$ cat config.mk
export PLATFORM = asap7
export DESIGN_NAME = reaction_bcd_timer_flat
export DESIGN_NICKNAME = d
export VERILOG_FILES = /design/src/rtl/reaction_bcd_timer_if.sv /design/src/rtl/reaction_bcd_timer.sv /design/src/flat_wrapper.sv
export SDC_FILE = /design/constraint.sdc
export NUM_CORES = 1
export LEC_CHECK = 0
export ABC_AREA = 0
export ABC_CLOCK_PERIOD_IN_PS = 1210
export BUFFER_PORTS_ARGS = -buffer_cell BUFx4_ASAP7_75t_R
export CAP_MARGIN = 30
export CORE_UTILIZATION = 43
export CORNER = WC
export DETAILED_ROUTE_END_ITERATION = 16
export PLACE_DENSITY = 0.66
export SLEW_MARGIN = 25
export SYNTH_ARGS = -nofsm -noshare
export SYNTH_HDL_FRONTEND = slang
export SYNTH_SLANG_ARGS = --single-unit
$ cat constraint.sdc
# times in ps, capacitances in fF
create_clock -name clock -period 1210 [get_ports clock]
set_clock_uncertainty 5 [all_clocks]
set_input_delay 181.5 -clock clock [delete_from_list [all_inputs] [get_ports clock]]
set_output_delay 181.5 -clock clock [all_outputs]
set_load 1 [all_outputs]
$ cat src/rtl/reaction_bcd_timer_if.sv
// Control/status bundle between the reaction-game controller and the BCD timing stage.
interface reaction_bcd_timer_if #(
    parameter int DIGITS = 4
);
    logic                  start;
    logic                  stop;
    logic                  clear;
    logic                  show_best;
    logic [4*DIGITS-1:0]   disp_bcd;
    logic                  running;
    logic                  done;
    logic                  overflow;
    logic                  best_valid;

    modport master (
        output start, stop, clear, show_best,
        input  disp_bcd, running, done, overflow, best_valid
    );

    modport slave (
        input  start, stop, clear, show_best,
        output disp_bcd, running, done, overflow, best_valid
    );
endinterface

$ cat src/rtl/reaction_bcd_timer.sv
// BCD millisecond reaction timer with freeze, saturation and optional best-time tracking.
// Optional feature macro: BEST_SCORE_EN (best register, compare and show_best select).
module reaction_bcd_timer #(
    parameter int TICK_DIV = 50000,
    parameter int DIGITS   = 4
) (
    input logic               clock,
    input logic               reset,
    reaction_bcd_timer_if.slave bus
);
    localparam int W  = 4 * DIGITS;
    localparam int PW = (TICK_DIV > 2) ? $clog2(TICK_DIV) : 1;
    localparam logic [W-1:0]  FULL     = {DIGITS{4'd9}};
    localparam logic [PW-1:0] TICK_TOP = PW'(TICK_DIV - 1);

    typedef enum logic [1:0] {IDLE, COUNT, HOLD, OVER} state_t;

    state_t         state;
    logic [PW-1:0]  presc;
    logic [W-1:0]   count;
    logic           running_r;
    logic           done_r;
    logic           overflow_r;

    function automatic logic [W-1:0] bcd_inc(input logic [W-1:0] v);
        logic [W-1:0] r;
        logic         carry;
        r     = v;
        carry = 1'b1;
        for (int i = 0; i < DIGITS; i++) begin
            if (carry) begin
                if (v[4*i +: 4] == 4'd9) begin
                    r[4*i +: 4] = 4'd0;
                end else begin
                    r[4*i +: 4] = v[4*i +: 4] + 4'd1;
                    carry       = 1'b0;
                end
            end
        end
        return r;
    endfunction

    always_ff @(posedge clock) begin
        if (!reset) begin
            state      <= IDLE;
            presc      <= '0;
            count      <= '0;
            running_r  <= 1'b0;
            done_r     <= 1'b0;
            overflow_r <= 1'b0;
        end else begin
            case (state)
                IDLE: begin
                    if (bus.start) begin
                        state     <= COUNT;
                        presc     <= '0;
                        count     <= '0;
                        running_r <= 1'b1;
                    end
                end
                COUNT: begin
                    // clear beats stop beats tick
                    if (bus.clear) begin
                        state     <= IDLE;
                        count     <= '0;
                        running_r <= 1'b0;
                    end else if (bus.stop) begin
                        state     <= HOLD;
                        running_r <= 1'b0;
                        done_r    <= 1'b1;
                    end else if (presc == TICK_TOP) begin
                        presc <= '0;
                        if (count == FULL) begin
                            state      <= OVER;
                            running_r  <= 1'b0;
                            overflow_r <= 1'b1;
                        end else begin
                            count <= bcd_inc(count);
                        end
                    end else begin
                        presc <= presc + PW'(1);
                    end
                end
                HOLD: begin
                    if (bus.clear) begin
                        state  <= IDLE;
                        count  <= '0;
                        done_r <= 1'b0;
                    end
                end
                default: begin
                    if (bus.clear) begin
                        state      <= IDLE;
                        count      <= '0;
                        overflow_r <= 1'b0;
                    end
                end
            endcase
        end
    end

    assign bus.running  = running_r;
    assign bus.done     = done_r;
    assign bus.overflow = overflow_r;

`ifdef BEST_SCORE_EN
    logic [W-1:0] best;
    logic         best_valid_r;

    // Digit-wise BCD magnitude compare, most-significant digit decides first.
    function automatic logic bcd_less(input logic [W-1:0] a, input logic [W-1:0] b);
        logic lt;
        logic decided;
        lt      = 1'b0;
        decided = 1'b0;
        for (int i = DIGITS - 1; i >= 0; i--) begin
            if (!decided && (a[4*i +: 4] != b[4*i +: 4])) begin
                lt      = (a[4*i +: 4] < b[4*i +: 4]);
                decided = 1'b1;
            end
        end
        return lt;
    endfunction

    always_ff @(posedge clock) begin
        if (!reset) begin
            best         <= FULL;
            best_valid_r <= 1'b0;
        end else if ((state == COUNT) && !bus.clear && bus.stop &&
                     (!best_valid_r || bcd_less(count, best))) begin
            best         <= count;
            best_valid_r <= 1'b1;
        end
    end

    assign bus.best_valid = best_valid_r;
    assign bus.disp_bcd   = (bus.show_best && best_valid_r) ? best : count;
`else
    logic unused_show_best;
    assign unused_show_best = bus.show_best;
    assign bus.best_valid   = 1'b0;
    assign bus.disp_bcd     = count;
`endif
endmodule

$ cat src/flat_wrapper.sv
// flat-port wrapper written by rule: the top's interface ports become plain ports
module reaction_bcd_timer_flat 
#(
    parameter int TICK_DIV = 50000,
    parameter int DIGITS   = 4
)
  (clock, reset, bus_start, bus_stop, bus_clear, bus_show_best, bus_disp_bcd, bus_running, bus_done, bus_overflow, bus_best_valid);
  reaction_bcd_timer_if #(.DIGITS(DIGITS)) bus_i ();
  input logic clock;
  input logic reset;
  input wire logic [$bits(bus_i.start)-1:0] bus_start;
  input wire logic [$bits(bus_i.stop)-1:0] bus_stop;
  input wire logic [$bits(bus_i.clear)-1:0] bus_clear;
  input wire logic [$bits(bus_i.show_best)-1:0] bus_show_best;
  output wire logic [$bits(bus_i.disp_bcd)-1:0] bus_disp_bcd;
  output wire logic [$bits(bus_i.running)-1:0] bus_running;
  output wire logic [$bits(bus_i.done)-1:0] bus_done;
  output wire logic [$bits(bus_i.overflow)-1:0] bus_overflow;
  output wire logic [$bits(bus_i.best_valid)-1:0] bus_best_valid;
  assign bus_i.start = bus_start;
  assign bus_i.stop = bus_stop;
  assign bus_i.clear = bus_clear;
  assign bus_i.show_best = bus_show_best;
  assign bus_disp_bcd = bus_i.disp_bcd;
  assign bus_running = bus_i.running;
  assign bus_done = bus_i.done;
  assign bus_overflow = bus_i.overflow;
  assign bus_best_valid = bus_i.best_valid;
  reaction_bcd_timer #(.TICK_DIV(TICK_DIV), .DIGITS(DIGITS)) u_core (.clock(clock), .reset(reset), .bus(bus_i));
endmodule
==> results of run 1 <==
==> per-layer routing <==
| layer | global-route usage | up-vias |
|---|---|---|
| M6 | 0 | 0 |
| M2 | 0.146 | 1233 |
| M1 | - | 939 |
| M4 | 0.0201 | 18 |
| M5 | 0.0194 | 0 |
| M3 | 0.125 | 109 |
| M7 | 0 | - |
==> stage by stage <==
step | area (um2) | worst slack [ps] | hold slack [ps] | std cells | utilization
after floorplan | 31.4 | 600 | 77.5 | 259 | -
after global placement | 33.9 | 579 | 81.2 | 325 | 0.477
after detailed placement | 33.9 | 577 | 79.7 | 325 | 0.477
after CTS | 34.7 | 624 | 81.4 | 333 | 0.489
after global routing | 34.7 | 611 | 84.5 | 333 | 0.489
final | 34.7 | 621 | 80.3 | 333 | 0.489
==> power by group <==
group	total (uW)	switching (uW)	leakage (uW)	internal, uW
clock network	18.1	9.72	0.0127	8.35
registers	29.4	0.602	0.0935	28.7
logic	8.35	4.32	0.373	3.66
total	55.9	14.6	0.479	40.7
==> cell families after synthesis <==
| group | after synthesis | share of synthesized area |
|---|---|---|
| xor gates and xnor gates | 6 | 0.0306 |
| DFF | 37 | 0.344 |
| other | 1 | 0.00139 |
| AOI/OAI and AO/OA | 56 | 0.201 |
| and+or+nand+nor | 111 | 0.329 |
| buffers and inverters | 48 | 0.0952 |
==> area by class of cell <==
class | instances | area [um2] | area share
repair buffers | 23 | 2.35 | 0.0677
inverters | 29 | 1.30 | 0.0374
flip-flops and latches | 37 | 10.8 | 0.311
well taps | 62 | 1.81 | 0.0521
tie cells | 1 | 0.0437 | 0.00126
multi-input cells | 173 | 17.6 | 0.507
clock buffers | 8 | 0.802 | 0.0231
==> worst min-delay path by stage <==
stage / startpoint / to / slack (ps)
after floorplan: u_core.bus.running / u_core.bus.running / 77
after global placement: u_core.bus.running / u_core.bus.running / 81
after detailed placement: u_core.bus.running / u_core.bus.running / 80
after CTS: u_core.bus.running / u_core.bus.running / 81
after global routing: u_core.bus.running / u_core.bus.running / 85
final: u_core.bus.running / u_core.bus.running / 80
==> sequential cells by signal, summed over array words and instances, names as in the netlist <==
register	cells
u_core.bus.overflow	1
u_core.bus.disp_bcd	16
u_core.bus.running	1
u_core.state	2
u_core.bus.done	1
u_core.presc	16
==> placed cells by master, fill, tap and decap left out, types with 2 or more instances in the layout <==
master	count
AO21x1	11
AO32x1	4
NAND2x1	9
OR4x1	12
BUFx2	5
BUFx4f	2
AND5x1	4
OA211x2	4
DFFHQNx1	37
AND3x2	2
INVx2	2
AND2x2	18
XOR2x2	5
AO33x2	2
BUFx4	23
OAI21x1	8
OR3x1	23
OR2x2	3
AND3x1	20
OA21x2	20
AOI21x1	2
INVx1	27
AND4x1	9
NOR2x1	6
OR5x1	2
==> run_results.csv, run 1 <==
group,metric,value,unit
clocking,clk_pin_slew_worst_paths,56,ps
timing,fin_setup_tns,0,ps
synthesis,synth_top_area_share,0.344,
power_and_ir_drop,p_leak,0.479,uW
grt,grt_max_degree,25,
synthesis,synth.most_common_cell,"DFFHQNx1",
timing,drv_slew,0,
critical_path,slowest_delay,122,ps
routing,antenna_left,0,
routing,top_layer,"M5",
synthesis,synth_cell_type_count,35,
critical_path,critPathCapture,"u_core.bus.disp_bcd[7]",
synthesis,ys_ff_latch,37,
synthesis,synth_common_cells,"37 x DFFHQNx1, 27 x INVx1, 23 x OR3x1, 20 x AND3x1, 20 x OA21x2",
critical_path,arrival,662,ps
synthesis,synthesis.nets,265,
power_and_ir_drop,vdd.ir_drop.worst,0.551,mV
timing,min_period,589,ps
critical_path,critical_path_class,"flip-flop to flip-flop",
synthesis,async_flop_share,0,
critical_path,worst_setup_path_start_kind,"flip-flop",
critical_path,crit_buf_inv,0,
worst_hold_path,hold_path_depth,1,
synthesis,yosysSeqAreaShare,0.344,
finish,areaGrowthSynthToFinish,10.4,%
clocking,numCtsBuffers,5,
clocking,cts_root_buf,"BUFx2",
finish,num-nets-final,276,
routing,avgViaCountPerCell,6.90,
job,drv_cap,0,
place,hpwl,418,um
critical_path,cp_max_fo,15,
synthesis,ys_dominant_reg_cell,"DFFHQNx1",
clocking,tritoncts,"built",
finish,drive_above_1_share,0.347,
critical_path,cp_slowest_cell,"DFFHQNx1",
place,portBuffers,23,
finish,n_antenna_cell,0,
synthesis,yosysTopAreaCell,"DFFHQNx1",
routing,num_vias,2299,
routing,dr.pass1.iters,3,
clocking,post_cts_resized,0,
grt,grt_pass1_wl,939,um
die,die_area,111,um2
synthesis,synthCells,259,
die,die_x,10.5,um
die,start_util,0.443,
clocking,worst_skew_pair.late_latency,81,ps
critical_path,ff2ff_setup_slack,621,ps
synthesis,synth_warnings,1,
clocking,cts_setup_buffers,0,
grt,grt.total_usage,0.0640,
timing,post-route-period-util,0.486,
critical_path,crit_required,1284,ps
routing,m2Wirelength,237,um
synthesis,syn_avg_cell_area,0.121,um2
timing,finalHoldViolCount,0,
die,die_y,10.5,um
die,row_count,31,
critical_path,end_kind,"flip-flop",
critical_path,path_cells,"OR4x2 > OR4x1 > OR5x1 > OA21x2 > OR3x1 > AO33x2",
finish,fill_cells,382,
worst_hold_path,min_path_type,"flip-flop to flip-flop",
power_and_ir_drop,power_density,1610,mW/mm2
routing,wl_per_cell,1.69,um
grt,grt-ovfl-total,0,
timing,finalSetupViolCount,0,
die,core_area,71.0,um2
critical_path,cpLargestDelayFamily,"simple AND/OR/NAND/NOR gates",
timing,rsz0062_at_grt,"no",
routing,routed_wl,562,um
critical_path,worstReg2RegEnd,"u_core.bus.disp_bcd[7]",
critical_path,crit_cells,6,
synthesis,ys_top_cells_by_area,"DFFHQNx1 34%, OA21x2 6.5%, OR3x1 6.4%, AND3x1 5.6%, AND2x2 5.0%",
clocking,clkSinkCount,37,
timing,tightest_slew,202,ps
clocking,htreeDepth,2,
routing,post-route-drc-count,0,
power_and_ir_drop,p_total,55.9,uW
critical_path,startpoint,"u_core.presc[0]",
die,io_pins,26,
critical_path,crit-reg2reg-launch,"u_core.presc[0]",
timing,relSlewSlack,0.368,
synthesis,syn_area,31.4,um2
critical_path,reg2reg_depth,6,
place,routabilityCongestion,0.534,
timing,max_freq,1700,MHz
clocking,hold_buffers,0,
routing,wl_m3,273,um
routing,wl_m4,36,um
routing,drt_iter0_markers,96,
grt,grt_pass1_vias,2154,
run_status,status,"complete, no violations",
clocking,clock_path_buffers,2,
(Power assumes the default switching activity.)
==> run 2: changes to the inputs <==
--- a/config.mk
+++ b/config.mk
@@ -6,7 +6,7 @@
 export NUM_CORES = 1
 export LEC_CHECK = 0
 export ABC_AREA = 0
-export ABC_CLOCK_PERIOD_IN_PS = 1210
+export ABC_CLOCK_PERIOD_IN_PS = 600
 export BUFFER_PORTS_ARGS = -buffer_cell BUFx4_ASAP7_75t_R
 export CAP_MARGIN = 30
 export CORE_UTILIZATION = 43
==> constraint.sdc (replaced) <==
# times in ps, capacitances in fF
create_clock -name clock -period 600 [get_ports clock]
set_clock_uncertainty 5 [all_clocks]
set_input_delay 90 -clock clock [delete_from_list [all_inputs] [get_ports clock]]
set_output_delay 90 -clock clock [all_outputs]
set_load 1 [all_outputs]
==> run_results.csv, run 2 (synthesized netlist as in run 1, its figures left out) <==
group,metric,value,unit
power_and_ir_drop,power_density,3220,mW/mm2
critical_path,cp_max_fo,5,
die,die_area,111,um2
clocking,numCtsBuffers,5,
die,start_util,0.443,
grt,grt-ovfl-total,0,
grt,grt_pass1_vias,2220,
critical_path,arrival,586,ps
die,io_pins,26,
power_and_ir_drop,vdd.ir_drop.worst,1.09,mV
critical_path,critical_path_class,"flip-flop to flip-flop",
place,hpwl,428,um
finish,fin_util,0.495,
die,die_x,10.5,um
critical_path,ff2ff_setup_slack,67,ps
timing,rsz0062_at_grt,"no",
critical_path,end_kind,"flip-flop",
finish,final_common_cell,"DFFHQNx1",
routing,drt_iter0_markers,89,
finish,layout_common_cells,"37 x DFFHQNx1, 27 x INVx1, 23 x OR3x1, 23 x BUFx4",
finish,num-nets-final,282,
finish,n_antenna_cell,0,
routing,avgViaCountPerCell,6.96,
worst_hold_path,min_from,"bus_clear",
timing,finalSetupViolCount,0,
timing,finalHoldViolCount,0,
grt,grt.total_usage,0.0650,
critical_path,crit_required,654,ps
routing,num_vias,2361,
routing,m2Wirelength,238,um
critical_path,worstReg2RegEnd,"u_core.bus.disp_bcd[4]",
grt,grt_max_degree,25,
finish,drive_above_1_share,0.361,
timing,fin_setup_tns,0,ps
critical_path,worst_setup_path_start_kind,"flip-flop",
routing,routed_wl,569,um
grt,grt_pass1_wl,967,um
place,routabilityCongestion,0.544,
timing,post-route-period-util,0.888,
die,core_area,71.0,um2
clocking,tritoncts,"built",
clocking,clk_pin_slew_worst_paths,56,ps
worst_hold_path,min_path_type,"input port to flip-flop",
finish,areaGrowthSynthToFinish,11.8,%
run_status,status,"complete, no violations",
timing,relSlewSlack,0.681,
timing,max_freq,1880,MHz
worst_hold_path,holdPathEnd,"u_core.bus.done",
critical_path,crit-reg2reg-launch,"u_core.presc[2]",
clocking,htreeDepth,2,
job,drv_cap,0,
routing,antenna_left,0,
timing,drv_slew,0,
clocking,clock_path_buffers,2,
routing,wl_per_cell,1.68,um
routing,wl_m3,285,um
power_and_ir_drop,p_total,113,uW
worst_hold_path,hold_path_depth,3,
timing,tightest_slew,102,ps
die,row_count,31,
clocking,worst_skew_pair.late_latency,80,ps
timing,min_period,533,ps
routing,dr.pass1.iters,4,
clocking,clkSinkCount,37,
routing,wl_m4,32,um
clocking,post_cts_resized,0,
critical_path,reg2reg_depth,7,
clocking,cts_setup_buffers,0,
power_and_ir_drop,p_leak,0.487,uW
clocking,cts_root_buf,"BUFx2",
place,portBuffers,23,
clocking,hold_buffers,0,
routing,post-route-drc-count,0,
die,die_y,10.5,um
[run 2: cell count changes in the layout (fill, tap and decap cells not counted)]
| cell | previous run | this run |
|---|---|---|
| BUFx2 | 5 | 11 |
[run 2: per-stage QoR]
stage	setup slack (ps)	instances	cell area (um2)	hold slack (ps)
2_1_floorplan	68.3	259	31.4	77.5
3_3_place_gp	79.3	331	34.3	80.6
3_5_place_dp	80.8	331	34.3	84.4
4_1_cts	70.8	339	35.1	60.3
5_1_grt	57.2	339	35.1	60.7
6_report	67.4	339	35.1	62.4
[run 2: per-layer routing]
layer | vias to the layer above | part of all wire | track usage
M7 | - | 0 | 0
M6 | 0 | 0 | 0
M5 | 0 | 0.025 | 0.0167
M4 | 16 | 0.056 | 0.0194
M3 | 97 | 0.50 | 0.131
M2 | 1297 | 0.42 | 0.148
M1 | 951 | - | -
[run 2: layout make-up]
cell class / count / area (um2)
Timing Repair Buffer: 29 / 2.78
Inverter: 29 / 1.30
Tap cell: 62 / 1.81
Tie cell: 1 / 0.0437
Sequential cell: 37 / 10.8
Multi-Input combinational cell: 173 / 17.6
Clock buffer: 8 / 0.802
Fill cell: 399 / 35.9
[run 2: critical path, cell delays in order, from the launching register on]
cell	delay [ps]
DFFHQNx1	102
OR4x2	88
OR4x1	62
OR5x1	77
BUFx2	47
NOR2x1	33
AND5x1	65
OA21x2	33
[run 2: power by group]
group | total (uW) | switching [uW] | internal, uW
Sequential | 58.6 | 0.568 | 58.0
Clock | 36.5 | 19.6 | 16.8
Combinational | 17.8 | 9.66 | 7.78
Total | 113 | 29.9 | 82.6
[run 2: worst max path at each step]
stage                                   endpoint            start  slack, ps  cells past startpoint
after floorplan           u_core.bus.disp_bcd[3]  u_core.presc[0]         68                      9
after detailed placement  u_core.bus.disp_bcd[4]  u_core.presc[1]         81                      7
final                     u_core.bus.disp_bcd[4]  u_core.presc[2]         67                      7
after global routing      u_core.bus.disp_bcd[4]  u_core.presc[1]         57                      7
after global placement    u_core.bus.disp_bcd[4]  u_core.presc[1]         79                      7
after CTS                 u_core.bus.disp_bcd[4]  u_core.presc[2]         71                      7
==> run 3: changes to the inputs <==
--- a/config.mk
+++ b/config.mk
@@ -13,6 +13,7 @@
 export CORNER = WC
 export DETAILED_ROUTE_END_ITERATION = 16
 export PLACE_DENSITY = 0.66
+export REMOVE_ABC_BUFFERS = 1
 export SLEW_MARGIN = 25
 export SYNTH_ARGS = -nofsm -noshare
 export SYNTH_HDL_FRONTEND = slang
==> run_results.csv, run 3 (synthesized netlist as in run 1, its figures left out) <==
group,metric,value,unit
critical_path,cpLargestDelayFamily,"simple AND/OR/NAND/NOR gates",
routing,antenna_left,0,
grt,grt_pass1_wl,932,um
timing,setup_slack,73.1,ps
clocking,clkSinkCount,37,
timing,min_period,527,ps
timing,drv_slew,0,
routing,avgViaCountPerCell,6.85,
critical_path,cp_slowest_cell,"DFFHQNx1",
die,start_util,0.443,
worst_hold_path,min_path_type,"input port to flip-flop",
routing,wl_m3,288,um
critical_path,arrival,581,ps
finish,layout_common_cells,"37 x DFFHQNx1, 27 x INVx1, 23 x OR3x1, 23 x BUFx4",
clocking,clock_path_buffers,2,
finish,areaGrowthSynthToFinish,11.0,%
finish,n_antenna_cell,0,
place,routabilityCongestion,0.530,
clocking,post_cts_resized,0,
routing,dr.pass1.iters,3,
critical_path,cp_max_fo,5,
grt,grt.total_usage,0.0635,
critical_path,end_kind,"flip-flop",
clocking,numCtsBuffers,5,
timing,rsz0062_at_grt,"no",
grt,grt_max_degree,25,
timing,tightest_slew,140,ps
clocking,worst_skew_pair.late_latency,78,ps
place,dp.cells,331,
timing,finalSetupViolCount,0,
die,die_x,10.5,um
finish,final_cells,338,
power_and_ir_drop,power_density,3000,mW/mm2
die,io_pins,26,
place,place_ws,76.6,ps
routing,post-route-drc-count,0,
die,die_area,111,um2
clocking,htreeDepth,2,
clocking,cts_setup_buffers,0,
die,die_y,10.5,um
finish,drive_above_1_share,0.359,
routing,m2Wirelength,220,um
timing,relSlewSlack,0.562,
place,portBuffers,23,
power_and_ir_drop,vdd.ir_drop.worst,0.842,mV
finish,final_area,34.9,um2
critical_path,critical_path_class,"flip-flop to flip-flop",
clocking,cts_root_buf,"BUFx2",
timing,fin_setup_tns,0,ps
critical_path,crit_buf_inv,1,
job,drv_cap,0,
timing,finalHoldViolCount,0,
place,hpwl,421,um
grt,grt-ovfl-total,0,
routing,wl_m4,40,um
critical_path,path_cells,"OR4x2 > OR4x1 > OR5x1 > BUFx2 > NOR2x1 > AND5x1 > OA21x2",
routing,num_vias,2315,
routing,wl_per_cell,1.67,um
routing,drt_iter0_markers,55,
clocking,tritoncts,"built",
routing,routed_wl,563,um
critical_path,slowest_delay,100,ps
die,core_area,71.0,um2
clocking,hold_buffers,0,
run_status,status,"complete, no violations",
timing,max_freq,1900,MHz
power_and_ir_drop,p_leak,0.482,uW
grt,grt_pass1_vias,2161,
critical_path,crit_required,654,ps
critical_path,worst_setup_path_start_kind,"flip-flop",
finish,num-nets-final,282,
finish,final_common_cell,"DFFHQNx1",
timing,post-route-period-util,0.878,
clocking,clk_pin_slew_worst_paths,51,ps
die,row_count,31,
place,placed_area,34.3,um2
-- run 3: cell type report --
type | count | area (um2)
flip-flops and latches | 37 | 10.8
clock buffers | 7 | 0.554
tie cells | 1 | 0.0437
multi-input cells | 173 | 17.6
inverters | 29 | 1.30
well taps | 62 | 1.81
fillers | 383 | 36.1
repair buffers | 29 | 2.78
-- run 3: where the power goes --
group | leakage, uW | total (uW) | switching, uW | internal [uW]
logic | 0.381 | 17.8 | 9.58 | 7.79
clock network | 0.00754 | 28.1 | 17.8 | 10.3
registers | 0.0935 | 58.6 | 0.506 | 58.0
-- run 3: metal layers --
metal,track usage,vias to the layer above,share of wire
M1,-,950,-
M2,0.137,1231,0.39
M3,0.133,112,0.51
M4,0.0179,22,0.071
M5,0.0190,0,0.025
M6,0,0,0
M7,0,-,0
-- run 3: stage by stage --
stage               hold slack (ps)  utilization  total power, uW
global placement               80.8        0.483             78.8
floorplan                      77.5            -             74.5
CTS                            59.3        0.491              105
detailed placement             80.3        0.483             78.9
finish                         62.8        0.491              104
global route                   58.9        0.491              108
-- run 3: worst paths after layout --
path                                               end               start  slack, ps  depth (start not counted)
worst max-delay path            u_core.bus.disp_bcd[4]     u_core.presc[1]         73                          7
worst min-delay path                   u_core.bus.done           bus_clear         63                          3
worst max register to register  u_core.bus.disp_bcd[4]     u_core.presc[1]         73                          7
worst min register to register      u_core.bus.running  u_core.bus.running         79                          1
-- run 3: tightest hold or removal path, delay by kind of cell --
| family | cells | cell delay (ps) |
|---|---|---|
| AOI/OAI and AO/OA | 2 | 46 |
| buffers and inverters | 1 | 36 |
